==> config.mk <==
export PLATFORM = ihp-sg13g2
export DESIGN_NAME = goldschmidt_issue
export DESIGN_NICKNAME = d
export VERILOG_FILES = /design/src/rtl/goldschmidt_issue.sv
export SDC_FILE = /design/constraint.sdc
export NUM_CORES = 1
export LEC_CHECK = 0
export BUFFER_PORTS_ARGS = -buffer_cell sg13g2_buf_2
export CORE_ASPECT_RATIO = 0.9
export CORE_MARGIN = 30
export CORE_UTILIZATION = 44
export DETAILED_ROUTE_END_ITERATION = 10
export PLACE_DENSITY = 0.78
export SLEW_MARGIN = 20
export SYNTH_ARGS = -nofsm -noshare
export SYNTH_HDL_FRONTEND = slang
export SYNTH_SLANG_ARGS = --single-unit
==> constraint.sdc <==
create_clock -name clk -period 2.49 [get_ports clk]
set_input_delay 0.498 -clock clk [delete_from_list [all_inputs] [get_ports clk]]
set_output_delay 0.498 -clock clk [all_outputs]
set_load 0.01 [all_outputs]
==> src/rtl/goldschmidt_issue.sv <==
// ============================================================================
// Module   : goldschmidt_issue
// Purpose  : Front-end sequencer for the Goldschmidt divider datapath
// Revision : 1.0 - initial release
// ============================================================================
`default_nettype none

module goldschmidt_issue #(
    parameter int WIDTH  = 29,
    parameter int CYCLES = 12
) (
    input  logic             clk,
    input  logic             reset,
    input  logic             in_valid,
    output logic             in_ready,
    input  logic [WIDTH-1:0] num_in,
    input  logic [WIDTH-1:0] den_in,
    output logic             mode,
    output logic             stage,
    output logic [WIDTH-1:0] numerator,
    output logic [WIDTH-1:0] denominator,
    input  logic [WIDTH-1:0] core_quotient,
    output logic             out_valid,
    input  logic             out_ready,
    output logic [WIDTH-1:0] quo_out,
    output logic             dz_out,
    output logic             busy
);

    localparam int CW = (CYCLES > 1) ? $clog2(CYCLES) : 1;
    localparam logic [CW-1:0] LAST_COUNT = CW'(CYCLES - 1);

    typedef enum logic [1:0] {
        IDLE = 2'd0,
        RUN  = 2'd1,
        ZERO = 2'd2,
        HOLD = 2'd3
    } state_t;

    state_t        state;
    logic [CW-1:0] count;
    logic [CW-1:0] count_inc;
    logic          accept;
    logic          den_zero;

    // in_ready must depend only on state and out_ready, never on in_valid
    assign in_ready  = (state == IDLE) || ((state == HOLD) && out_ready);
    assign accept    = in_valid && in_ready;
    assign den_zero  = (den_in == '0);
    assign count_inc = count + 1'b1;
    assign busy      = (state != IDLE);

    always_ff @(posedge clk or posedge reset) begin
        if (reset) begin
            state       <= IDLE;
            count       <= '0;
            numerator   <= '0;
            denominator <= '0;
            quo_out     <= '0;
            dz_out      <= 1'b0;
            out_valid   <= 1'b0;
            mode        <= 1'b0;
            stage       <= 1'b0;
        end else begin
            case (state)
                IDLE: begin
                    mode  <= 1'b0;
                    stage <= 1'b0;
                    if (accept) begin
                        numerator   <= num_in;
                        denominator <= den_in;
                        count       <= '0;
                        state       <= den_zero ? ZERO : RUN;
                    end
                end
                RUN: begin
                    if (count == LAST_COUNT) begin
                        quo_out   <= core_quotient;
                        dz_out    <= 1'b0;
                        out_valid <= 1'b1;
                        count     <= '0;
                        mode      <= 1'b0;
                        stage     <= 1'b0;
                        state     <= HOLD;
                    end else begin
                        // Selects are registered, so they track the count being entered
                        count <= count_inc;
                        mode  <= (count_inc >= CW'(2));
                        stage <= count_inc[0];
                    end
                end
                ZERO: begin
                    quo_out   <= '1;
                    dz_out    <= 1'b1;
                    out_valid <= 1'b1;
                    mode      <= 1'b0;
                    stage     <= 1'b0;
                    state     <= HOLD;
                end
                HOLD: begin
                    mode  <= 1'b0;
                    stage <= 1'b0;
                    if (out_ready) begin
                        out_valid <= 1'b0;
                        if (accept) begin
                            numerator   <= num_in;
                            denominator <= den_in;
                            count       <= '0;
                            state       <= den_zero ? ZERO : RUN;
                        end else begin
                            state <= IDLE;
                        end
                    end
                end
                default: begin
                    state     <= IDLE;
                    count     <= '0;
                    out_valid <= 1'b0;
                    mode      <= 1'b0;
                    stage     <= 1'b0;
                end
            endcase
        end
    end

endmodule

`default_nettype wire

* Word level (Yosys, flattened, before mapping)
Cells that the tools add are included.
** Word-level totals
- Register bits :: 97
- Latch bits :: 0
- RAM bits :: 0
- Memory bits (read-only) :: 0
- Bits of input ports :: 91
- Output and inout port bits :: 93
- Word-level logic and storage cells :: 61
- Memories kept :: 0
** Operators by class
- $add $sub $neg :: 1
- Multiply operators :: 0
- Divide/modulo/power cells :: 0
- $lt $le $gt $ge :: 1
- Equality and inequality tests :: 7
- Shift-type cells :: 0
- Mux-type cells :: 27
- Bitwise operators :: 0
- Reductions and logical operators :: 16
** Operators by type and width (count)
- $pmux 29 s2 :: 3
- $mux 29 :: 5
- $logic_not 29->1 :: 1
- $mux 4 :: 3
- $pmux 4 s3 :: 1
- $mux 2 :: 5
- $pmux 2 s4 :: 1
- $ne 2x2->1 const B :: 3
- $pmux 1 s2 :: 3
- $reduce_and 2->1 :: 3
- $reduce_and 3->1 :: 2
- $reduce_bool 2->1 :: 3
- $reduce_bool 3->1 :: 2
- $mux 1 :: 5
- $add 4x1->4 const B :: 1
- $eq 2x2->1 const B :: 2
- $eq 4x4->1 const B :: 1
- $ge 4x2->1 const B :: 1
- $pmux 1 s3 :: 1
- $reduce_or 3->1 :: 1
- $eq 2x1->1 const B :: 1
- $logic_and 1x1->1 :: 2
- $logic_not 2->1 :: 1
- $logic_or 1x1->1 :: 1

* Longest topological paths before layout
Gate-level depths: netlist of the first run.
- Word-level depth :: 7
- Mapped depth :: 6
- Mapped depth without buffers :: 4

* Worst setup path after synthesis of the first run
No wires, ideal clock.
- Path type :: input to register
- Start :: input port out_ready
- End :: register denominator[28]
- Arrival :: 1.196 ns
- Required time :: 2.368 ns
- Path slack :: 1.172 ns
- Cell stages on the path :: 5
- Cells stage by stage :: and3_1 > o21ai_1 > buf_1 > buf_1 > mux2_1
** On the way
- Longest elaborated chain between the ends :: 6
** RTL lines
- start: declaration :: RTL line 24 : input logic out_ready,
- $logic_and 1x1->1 :: RTL line 47 : assign in_ready = (state == IDLE) || ((state == HOLD) && out_ready);
- $logic_or 1x1->1 :: RTL line 47
- $logic_and 1x1->1 :: RTL line 48 : assign accept = in_valid && in_ready;
- $mux 29 (2 in a row)
- $pmux 29 s2
- end signal: assignment :: RTL line 71 : denominator <= den_in;
- end signal: assignment :: RTL line 107 : denominator <= den_in;
- end: declaration :: RTL line 21 : output logic [WIDTH-1:0] denominator,
Parallel ways exist; a longest one is shown, timed or not. The select of a mux whose other input is x is not followed.
A chain may end at the register's enable or synchronous reset.

* Final worst setup path of the first run
- Start :: register state[1]
- End :: output port in_ready
** On the way
- Longest elaborated chain between the ends :: 3
** RTL lines
- start: declaration :: RTL line 40 : state_t state;
- start signal: assignment :: RTL line 73 : state <= den_zero ? ZERO : RUN;
- start signal: assignment :: RTL line 109 : state <= den_zero ? ZERO : RUN;
- $eq 2x2->1 :: RTL line 47
- $logic_and 1x1->1 :: RTL line 47
- $logic_or 1x1->1 (*) :: RTL line 47
- end: declaration :: RTL line 15 : output logic in_ready,
Mark *: on every way between the ends. The rest lies on a longest branch, timed or not.

==> out/metrics.csv, run 1 <==
metric;value;unit
fmax;676;MHz
slowest_stage;dfrbpq_1;
r2r_cells;6;
clk_latency;330;ps
power_density;608;mW/mm^2
rsz0062_at_grt;no;
cts_resized;0;
numCtsBuffers;17;
ys.flop_type;dfrbpq_1;
power_frac_clock;15.7;%
skew;2.93;ps
layout.nets;633;
min_period;1480;ps
synth.distinct_cells;25;
cts_root_buffer;buf_4;
synth.largest_area_cell;dfrbpq_1;
clock_path_buffers;2;
clock_sinks;97;
cts_tree;done;
violations;max-fanout violations;
drv_fanout;1;
remaining_drc_errors;0;
hold_viol;0;
path_max_fanout;8;
syn_area_per_cell;22.4;sq um
die_x;194;microns
drtAntennaViolNets;0;
post-dp-hpwl;15.0;mm
die_area;0.0351;sq mm
cp_cell_sequence;and3_1 -> or2_1 -> buf_2;
portBuffers;183;
maxCapViolations;0;
fillCellCount;816;
synth_compound_area_share;6.75;%
grt_first_pass_wirelength;25.2;mm
yosysSeqAreaShare;66.6;%
switchingPower;1350;uW
rows;31;
min_to;quo_out[27]$_DFFE_PP0P_;
worst_pin_slew;293;ps
outcome;complete, but fails checks;
reg2reg_from;count[0]$_DFFE_PP0P_;
synth_xor_area_share;0;%
hold_depth;2;
leakage;0.457;uW
drtPass1Iterations;4;
n_antenna_cell;0;
hold_class;reg -> reg;
p_int;4380;uW
vias;2926;
synth_nets;409;
htree_num_levels;4;
antenna_found_initial;0;
synth.area.top_cells;dfrbpq_1 67%, mux2_1 15%, inv_1 4.7%;
finalSetupViolCount;0;
worstPathRequired;1990;ps
pin_count;184;
start_util;45.5;%
gp_congestion;0.603;
synth_comb_area_leader;multiplexers;
worst_ir_drop_vdd;0.00537;V
coreArea;0.0157;sq mm
die_h;181;microns
cts_setup_buffers;0;
area_growth;32.0;%
slowest_delay;260;ps
clkTransAtPathRegs;40;ps
tns;0;ps
grt_pass1_vias;3311;
layout-drive-gt1-share;36.6;%
power_frac_comb;25.9;%
worstSetupPathType;reg -> out;
pwr-share-seq;58.5;%
synth_top_area_share;66.6;%
swShare;23.5;%
relSlewSlack;88.3;%
hp-start;quo_out[27]$_DFFE_PP0P_;
crit_arrival;980;ps
start_kind;register;
syn-cell-area;0.00714;sq mm
grtUsageTotal;6.63;%
ys_warn_count;1;
synthCells;318;
vias_per_cell;5.27;
synth.most_common_cell;dfrbpq_1;
cp-end-kind;output port;
synthTopCellsByCount;97 x dfrbpq_1, 61 x inv_1, 59 x mux2_1, 30 x a22oi_1;
drt_iter0_drc;102;
synth-simple-area-share;5.59;%
grt_overflow;0;
drt-wirelength-per-cell;31.7;microns
fin_total_pwr;5730;uW
nWellTaps;0;
wl;17.6;mm
synth-seq-cells;97;
synth_mux_area_share;15.0;%
r2r_setup_slack;1040;ps
drv_slew;0;
grt_start_max_net_pins;17;
cts_hold_buf;0;
fin_crit_sh;59.4;%
r2r_end;quo_out[25]$_DFFE_PP0P_;
cells by family (layout without fill, tap and decap cells):
group | Yosys count | after routing
AOI/OAI and AO/OA | 45 | 45
muxes | 59 | 59
buffers and inverters | 73 | 310
and+or+nand+nor | 44 | 44
DFF | 97 | 97
through the flow:
| step | instance area [sq um] | hold slack, ps | utilization [%] | setup WS, ps | instances |
|---|---|---|---|---|---|
| after floorplan | 7140 | 288 | - | 113 | 318 |
| after global placement | 8940 | 272 | 57.0 | 850 | 523 |
| after detailed placement | 8940 | 278 | 57.0 | 840 | 523 |
| after CTS | 9420 | 290 | 60.0 | 992 | 555 |
| after global routing | 9420 | 305 | 60.0 | 886 | 555 |
| final | 9420 | 287 | 60.0 | 1010 | 555 |
layer usage:
metal	GRT usage, %	up-vias	routed length (microns)
Metal1	-	1615	-
Metal2	15.6	1291	9130
Metal3	11.3	20	8320
Metal4	0	0	130
Metal5	0	-	0
final cells by class:
class | count | area, sq um | area share [%]
multi-input combinational | 148 | 1950 | 20.7
clock buffer | 17 | 392 | 4.16
clock inverter | 15 | 81.6 | 0.867
sequential | 97 | 4750 | 50.5
timing repair buffer | 217 | 1910 | 20.3
inverter | 61 | 332 | 3.53
power by group through the flow:
stage | Clock [uW] | Combinational (uW) | Sequential (uW)
finish | 897 | 1480 | 3350
global route | 972 | 1630 | 3410
CTS | 917 | 1520 | 3360
detailed placement | 0 | 1520 | 3380
global placement | 0 | 1480 | 3360
floorplan | 0 | 589 | 3470
layout by cell type (no fill, tap or decap), types with 2 or more instances in the layout:
cell	instances
a21oi_1	3
a221oi_1	2
a22oi_1	30
buf_1	33
buf_2	184
buf_8	16
dfrbpq_1	97
inv_1	76
mux2_1	59
nand2_1	9
nand2b_1	5
nand3_1	3
nand4_1	2
nor2_1	9
nor3_1	2
nor4_1	6
o21ai_1	8
or2_1	2
worst max-delay path by stage:
stage | from | cells after the start | to | slack [ps]
2_1_floorplan | reset | 1 | count[0]$_DFFE_PP0P_ | 110
3_3_place_gp | out_ready | 6 | denominator[23]$_DFFE_PP0P_ | 850
3_5_place_dp | out_ready | 6 | denominator[16]$_DFFE_PP0P_ | 840
4_1_cts | state[1]$_DFFE_PP0P_ | 3 | in_ready | 990
5_1_grt | count[0]$_DFFE_PP0P_ | 6 | quo_out[21]$_DFFE_PP0P_ | 890
6_report | state[1]$_DFFE_PP0P_ | 3 | in_ready | 1010
sequential cells by signal (all words and copies together) (netlist names):
signal and count:
count 4, denominator 29, dz_out 1, mode 1
numerator 29, out_valid 1, quo_out 29, stage 1
state 2
critical path: cells and delay by family, from the launching register on:
family / cells / cell delay (ps)
simple gates: 2 / 290
flops: 1 / 260
buf+inv: 1 / 100
No activity file was read; power rests on OpenSTA's default activity.
==> run 2, diff against run 1 <==
Clock period 2.49 ns to 1.3 ns, I/O delays scaled along.
==> out/metrics.csv, run 2 (same netlist as run 1, synthesis figures left out) <==
metric;value;unit;change
outcome;complete, but fails checks;;unchanged
violations;max-fanout violations;;unchanged
layout-drive-gt1-share;38.3;%;was 36.6%
power_frac_clock;15.5;%;was 15.7%
tns;0;ps;unchanged
p_int;8420;uW;was 4380 uW
die_area;0.0351;sq mm;unchanged
place_area;0.00905;sq mm;was 0.00894 sq mm
worst_pin_slew;231;ps;was 293 ps
clock_sinks;97;;unchanged
reg_top3;denominator: 29 flops, numerator: 29 flops, quo_out: 29 flops;;unchanged
final_cells;561;;was 555
worstSetupPathType;reg -> out;;unchanged
layout_common_cells;191 x buf_2, 97 x dfrbpq_1, 75 x inv_1, 59 x mux2_1, 30 x a22oi_1;;was 184 x buf_2, 97 x dfrbpq_1, 76 x inv_1, 59 x mux2_1, 33 x buf_1
pin_count;184;;unchanged
power_density;1160;mW/mm^2;was 608 mW/mm^2
swShare;23.5;%;about the same
hold_class;in -> reg;;was reg -> reg
leakage;0.453;uW;was 0.457 uW
wl;17.7;mm;was 17.6 mm
cts_tree;done;;unchanged
rows;31;;unchanged
drtAntennaViolNets;0;;unchanged
dp_cells;529;;was 523
clk_latency;320;ps;was 330 ps
cts_hold_buf;0;;unchanged
drtPass1Iterations;4;;unchanged
die_h;181;microns;unchanged
numCtsBuffers;17;;unchanged
start_util;45.5;%;unchanged
skew;2.70;ps;was 2.93 ps
crit_arrival;950;ps;was 980 ps
pwr-share-seq;58.2;%;was 58.5%
finish.utilization;60.7;%;was 60.0%
antenna_found_initial;0;;unchanged
grt_start_max_net_pins;17;;unchanged
portBuffers;183;;unchanged
maxCapViolations;0;;unchanged
grt_first_pass_wirelength;25.1;mm;was 25.2 mm
path_max_fanout;8;;unchanged
drt-wirelength-per-cell;31.6;microns;was 31.7 microns
power_frac_comb;26.4;%;was 25.9%
worstPathRequired;1040;ps;was 1990 ps
fillCellCount;798;;was 816
rsz0062_at_grt;no;;unchanged
worst_slack;92.6;ps;was 1010 ps
fin_crit_sh;92.9;%;
drv_slew;0;;unchanged
hold_viol;0;;unchanged
grtUsageTotal;6.58;%;was 6.63%
start_kind;register;;unchanged
dp_slack;43.3;ps;was 840 ps
switchingPower;2590;uW;was 1350 uW
cp-end-kind;output port;;unchanged
clock_path_buffers;2;;unchanged
n_antenna_cell;0;;unchanged
die_x;194;microns;unchanged
remaining_drc_errors;0;;unchanged
htree_num_levels;4;;unchanged
relSlewSlack;90.8;%;was 88.3%
worst_ir_drop_vdd;0.0213;V;was 0.00537 V
grt_pass1_vias;3351;;was 3311
layout.nets;639;;was 633
drt_iter0_drc;87;;was 102
vias;3033;;was 2926
nWellTaps;0;;unchanged
area_growth;33.5;%;was 32.0%
vias_per_cell;5.41;;was 5.27
final_common_cell;buf_2;;unchanged
drv_fanout;1;;unchanged
clkTransAtPathRegs;40;ps;about the same
fmax;828;MHz;
grt_overflow;0;;unchanged
finalSetupViolCount;0;;unchanged
post-route-cell-area;0.00953;sq mm;was 0.00942 sq mm
post-dp-hpwl;15.0;mm;about the same
cts_root_buffer;buf_4;;unchanged
coreArea;0.0157;sq mm;unchanged
gp_congestion;0.607;;was 0.603
min_period;1210;ps;
-- run 2: final cells by class --
cell class	count	area (sq um)	share of cell area (%)
flip-flops and latches	97	4750	49.9
clock buffers	17	392	4.11
inverters	61	337	3.54
multi-input cells	148	1950	20.5
repair buffers	223	2010	21.1
clock inverters	15	81.6	0.857
-- run 2: timing repair --
| item | 4_1_cts | 5_1_grt |
|---|---|---|
| setup buffers | 0 | 0 |
| gates resized for setup | 0 | 1 |
| endpoints found under the setup margin | 0 | 8 |
-- run 2: per-layer routing --
layer   GRT usage (%)  routed length [microns]  vias up
Metal5              0                        0        -
Metal4              0                       73        0
Metal3           11.7                     8610       23
Metal2           14.9                     9030     1390
Metal1              -                        -     1620
-- run 2: path summary, 6_finish.rpt --
kind	start	end	slack (ps)	cells after the start
worst max-delay path	state[1]$_DFFE_PP0P_	in_ready	90	3
worst min-delay path	core_quotient[15]	quo_out[15]$_DFFE_PP0P_	110	3
worst max register to register	state[1]$_DFFE_PP0P_	denominator[2]$_DFFE_PP0P_	130	5
worst min register to register	quo_out[9]$_DFFE_PP0P_	quo_out[9]$_DFFE_PP0P_	290	2
max in group asynchronous	reset	quo_out[13]$_DFFE_PP0P_	700	4
min in group asynchronous	reset	numerator[2]$_DFFE_PP0P_	170	2
-- run 2: critical path, stage by stage, from the launching register on --
cell	delay, ps
dfrbpq_1	250
and3_1	180
or2_1	90
buf_2	100
-- run 2: through the flow --
step	hold WS (ps)	total power, uW
detailed placement	275	9420
finish	106	11000
CTS	90.4	11100
global placement	273	9300
global route	78.9	11500
floorplan	288	7750
-- run 2: power by group through the flow --
stage	sequential [uW]	clock [uW]	combinational (uW)
finish	6410	1700	2900
global route	6520	1860	3160
CTS	6420	1750	2960
detailed placement	6440	0	2980
global placement	6420	0	2880
floorplan	6620	0	1130
==> run 3, diff against run 2 <==
Clock period 1.3 ns to 1.05 ns, I/O delays scaled along.
==> out/metrics.csv, run 3 (same netlist as run 1, synthesis figures left out) <==
metric;value;unit;change
layout-drive-gt1-share;41.1;%;was 38.3%
area_growth;44.2;%;was 33.5%
cts_root_buffer;buf_4;;unchanged
rows;31;;unchanged
hold_viol;0;;unchanged
finish.utilization;65.6;%;was 60.7%
start_kind;register;;unchanged
post-dp-hpwl;15.3;mm;was 15.0 mm
final_cells;593;;was 561
worst_slack;-73.4;ps;was 92.6 ps
cp_cell_sequence;and3_1 -> buf_2 -> or2_1 -> buf_2;;was and3_1 -> or2_1 -> buf_2
drt_iter0_drc;121;;was 87
post-route-cell-area;0.0103;sq mm;was 0.00953 sq mm
outcome;complete, but fails checks;;unchanged
power_density;1370;mW/mm^2;was 1160 mW/mm^2
worstSetupPathType;reg -> out;;unchanged
nWellTaps;0;;unchanged
wl_metal3;8.19;mm;was 8.61 mm
pin_count;184;;unchanged
start_util;45.5;%;unchanged
drv_fanout;1;;unchanged
dp_cells;548;;was 529
place_area;0.00949;sq mm;was 0.00905 sq mm
grt_overflow;0;;unchanged
layout.nets;671;;was 639
wl_metal4;112;microns;was 73 microns
cp-end-kind;output port;;unchanged
layout_common_cells;199 x buf_2, 95 x dfrbpq_1, 75 x inv_1, 59 x mux2_1, 34 x buf_1;;was 191 x buf_2, 97 x dfrbpq_1, 75 x inv_1, 59 x mux2_1, 30 x a22oi_1
wl;18.5;mm;was 17.7 mm
grt_pass1_vias;3450;;was 3351
violations;max-fanout violations, negative setup slack;;was max-fanout violations
drv_slew;0;;unchanged
die_h;181;microns;unchanged
maxCapViolations;0;;unchanged
fmax;890;MHz;
rsz0062_at_grt;yes;;was no
worstPathRequired;840;ps;was 1040 ps
portBuffers;183;;unchanged
reg_top3;denominator: 29 flops, numerator: 29 flops, quo_out: 29 flops;;unchanged
clock_sinks;97;;unchanged
numCtsBuffers;17;;unchanged
final_common_cell;buf_2;;unchanged
clock_path_buffers;2;;unchanged
wl_metal2;10.2;mm;was 9.03 mm
drt-wirelength-per-cell;31.1;microns;was 31.6 microns
antenna_found_initial;0;;unchanged
hold_class;in -> reg;;unchanged
clk_latency;340;ps;was 320 ps
vias;3209;;was 3033
htree_num_levels;4;;unchanged
cts_tree;done;;unchanged
finalSetupViolCount;46;;was 0
n_antenna_cell;0;;unchanged
worst_pin_slew;223;ps;was 231 ps
relSlewSlack;91.1;%;was 90.8%
min_period;1120;ps;
cpMostUsedCell;buf_2;;
maxUsedRoutingLayer;Metal4;;unchanged
crit_arrival;910;ps;was 950 ps
skew;3.15;ps;was 2.70 ps
cts_hold_buf;0;;unchanged
die_x;194;microns;unchanged
drtPass1Iterations;4;;unchanged
path_max_fanout;3;;was 8
slowest_stage;dfrbpq_2;;was dfrbpq_1
grtUsageTotal;6.85;%;was 6.58%
drtAntennaViolNets;0;;unchanged
coreArea;0.0157;sq mm;unchanged
worst_ir_drop_vdd;0.0220;V;was 0.0213 V
remaining_drc_errors;0;;unchanged
vias_per_cell;5.41;;about the same
fin_crit_sh;107;%;
die_area;0.0351;sq mm;unchanged
grt_first_pass_wirelength;26.1;mm;was 25.1 mm
fin_hold_ws;37.4;ps;was 106 ps
clkTransAtPathRegs;40;ps;about the same
slowest_delay;200;ps;was 250 ps
leakage;0.429;uW;was 0.453 uW
grt_start_max_net_pins;17;;unchanged
gp_congestion;0.587;;was 0.607
run 3: worst paths after layout:
check                                              to  slack [ps]              startpoint  cells past startpoint
max                                          in_ready         -70    state[1]$_DFFE_PP0P_                      4
min                           quo_out[22]$_DFFE_PP0P_          40       core_quotient[22]                      3
max reg2reg                denominator[1]$_DFFE_PP0P_         -40    state[1]$_DFFE_PP0P_                      7
min reg2reg                    quo_out[0]$_DFFE_PP0P_         290  quo_out[0]$_DFFE_PP0P_                      2
max in group asynchronous      quo_out[7]$_DFFE_PP0P_         610                   reset                      4
min in group asynchronous        count[1]$_DFFE_PP0P_         120                   reset                      2
run 3: area by class of cell:
class	count	area (sq um)
Clock buffer	17	392
Clock inverter	15	81.6
Fill cell	722	5400
Inverter	61	337
Multi-Input combinational cell	148	1960
Sequential cell	97	4760
Timing Repair Buffer	255	2770
run 3: what timing repair did:
action	CTS	global route
setup buffers	3	10
resized for setup	2	22
cloned	0	0
pin swaps	2	4
setup endpoints to repair	2	64
run 3: critical path, delay by kind of cell, from the launching register on:
| kind | cells | cell delay (ps) |
|---|---|---|
| flops | 1 | 200 |
| simple gates | 2 | 200 |
| buf+inv | 2 | 170 |
run 3: report_power, final:
| part | internal [uW] | switching (uW) |
|---|---|---|
| registers | 7330 | 580 |
| logic | 2260 | 1780 |
| clock network | 1190 | 937 |
run 3: metrics by stage:
stage	total power [uW]	setup TNS, ps	setup WS, ps
5_1_grt	14800	-2870	-134
6_report	14100	-938	-73.4
4_1_cts	14100	-113	-84.6
2_1_floorplan	9600	-9.48	-0.552
3_5_place_dp	11900	-1200	-111
3_3_place_gp	11800	-161	-89.4
run 3: per-layer routing:
| layer | GRT usage [%] | vias up |
|---|---|---|
| Metal2 | 16.9 | 1482 |
| Metal1 | - | 1694 |
| Metal4 | 0 | 0 |
| Metal5 | 0 | - |
| Metal3 | 11.0 | 33 |
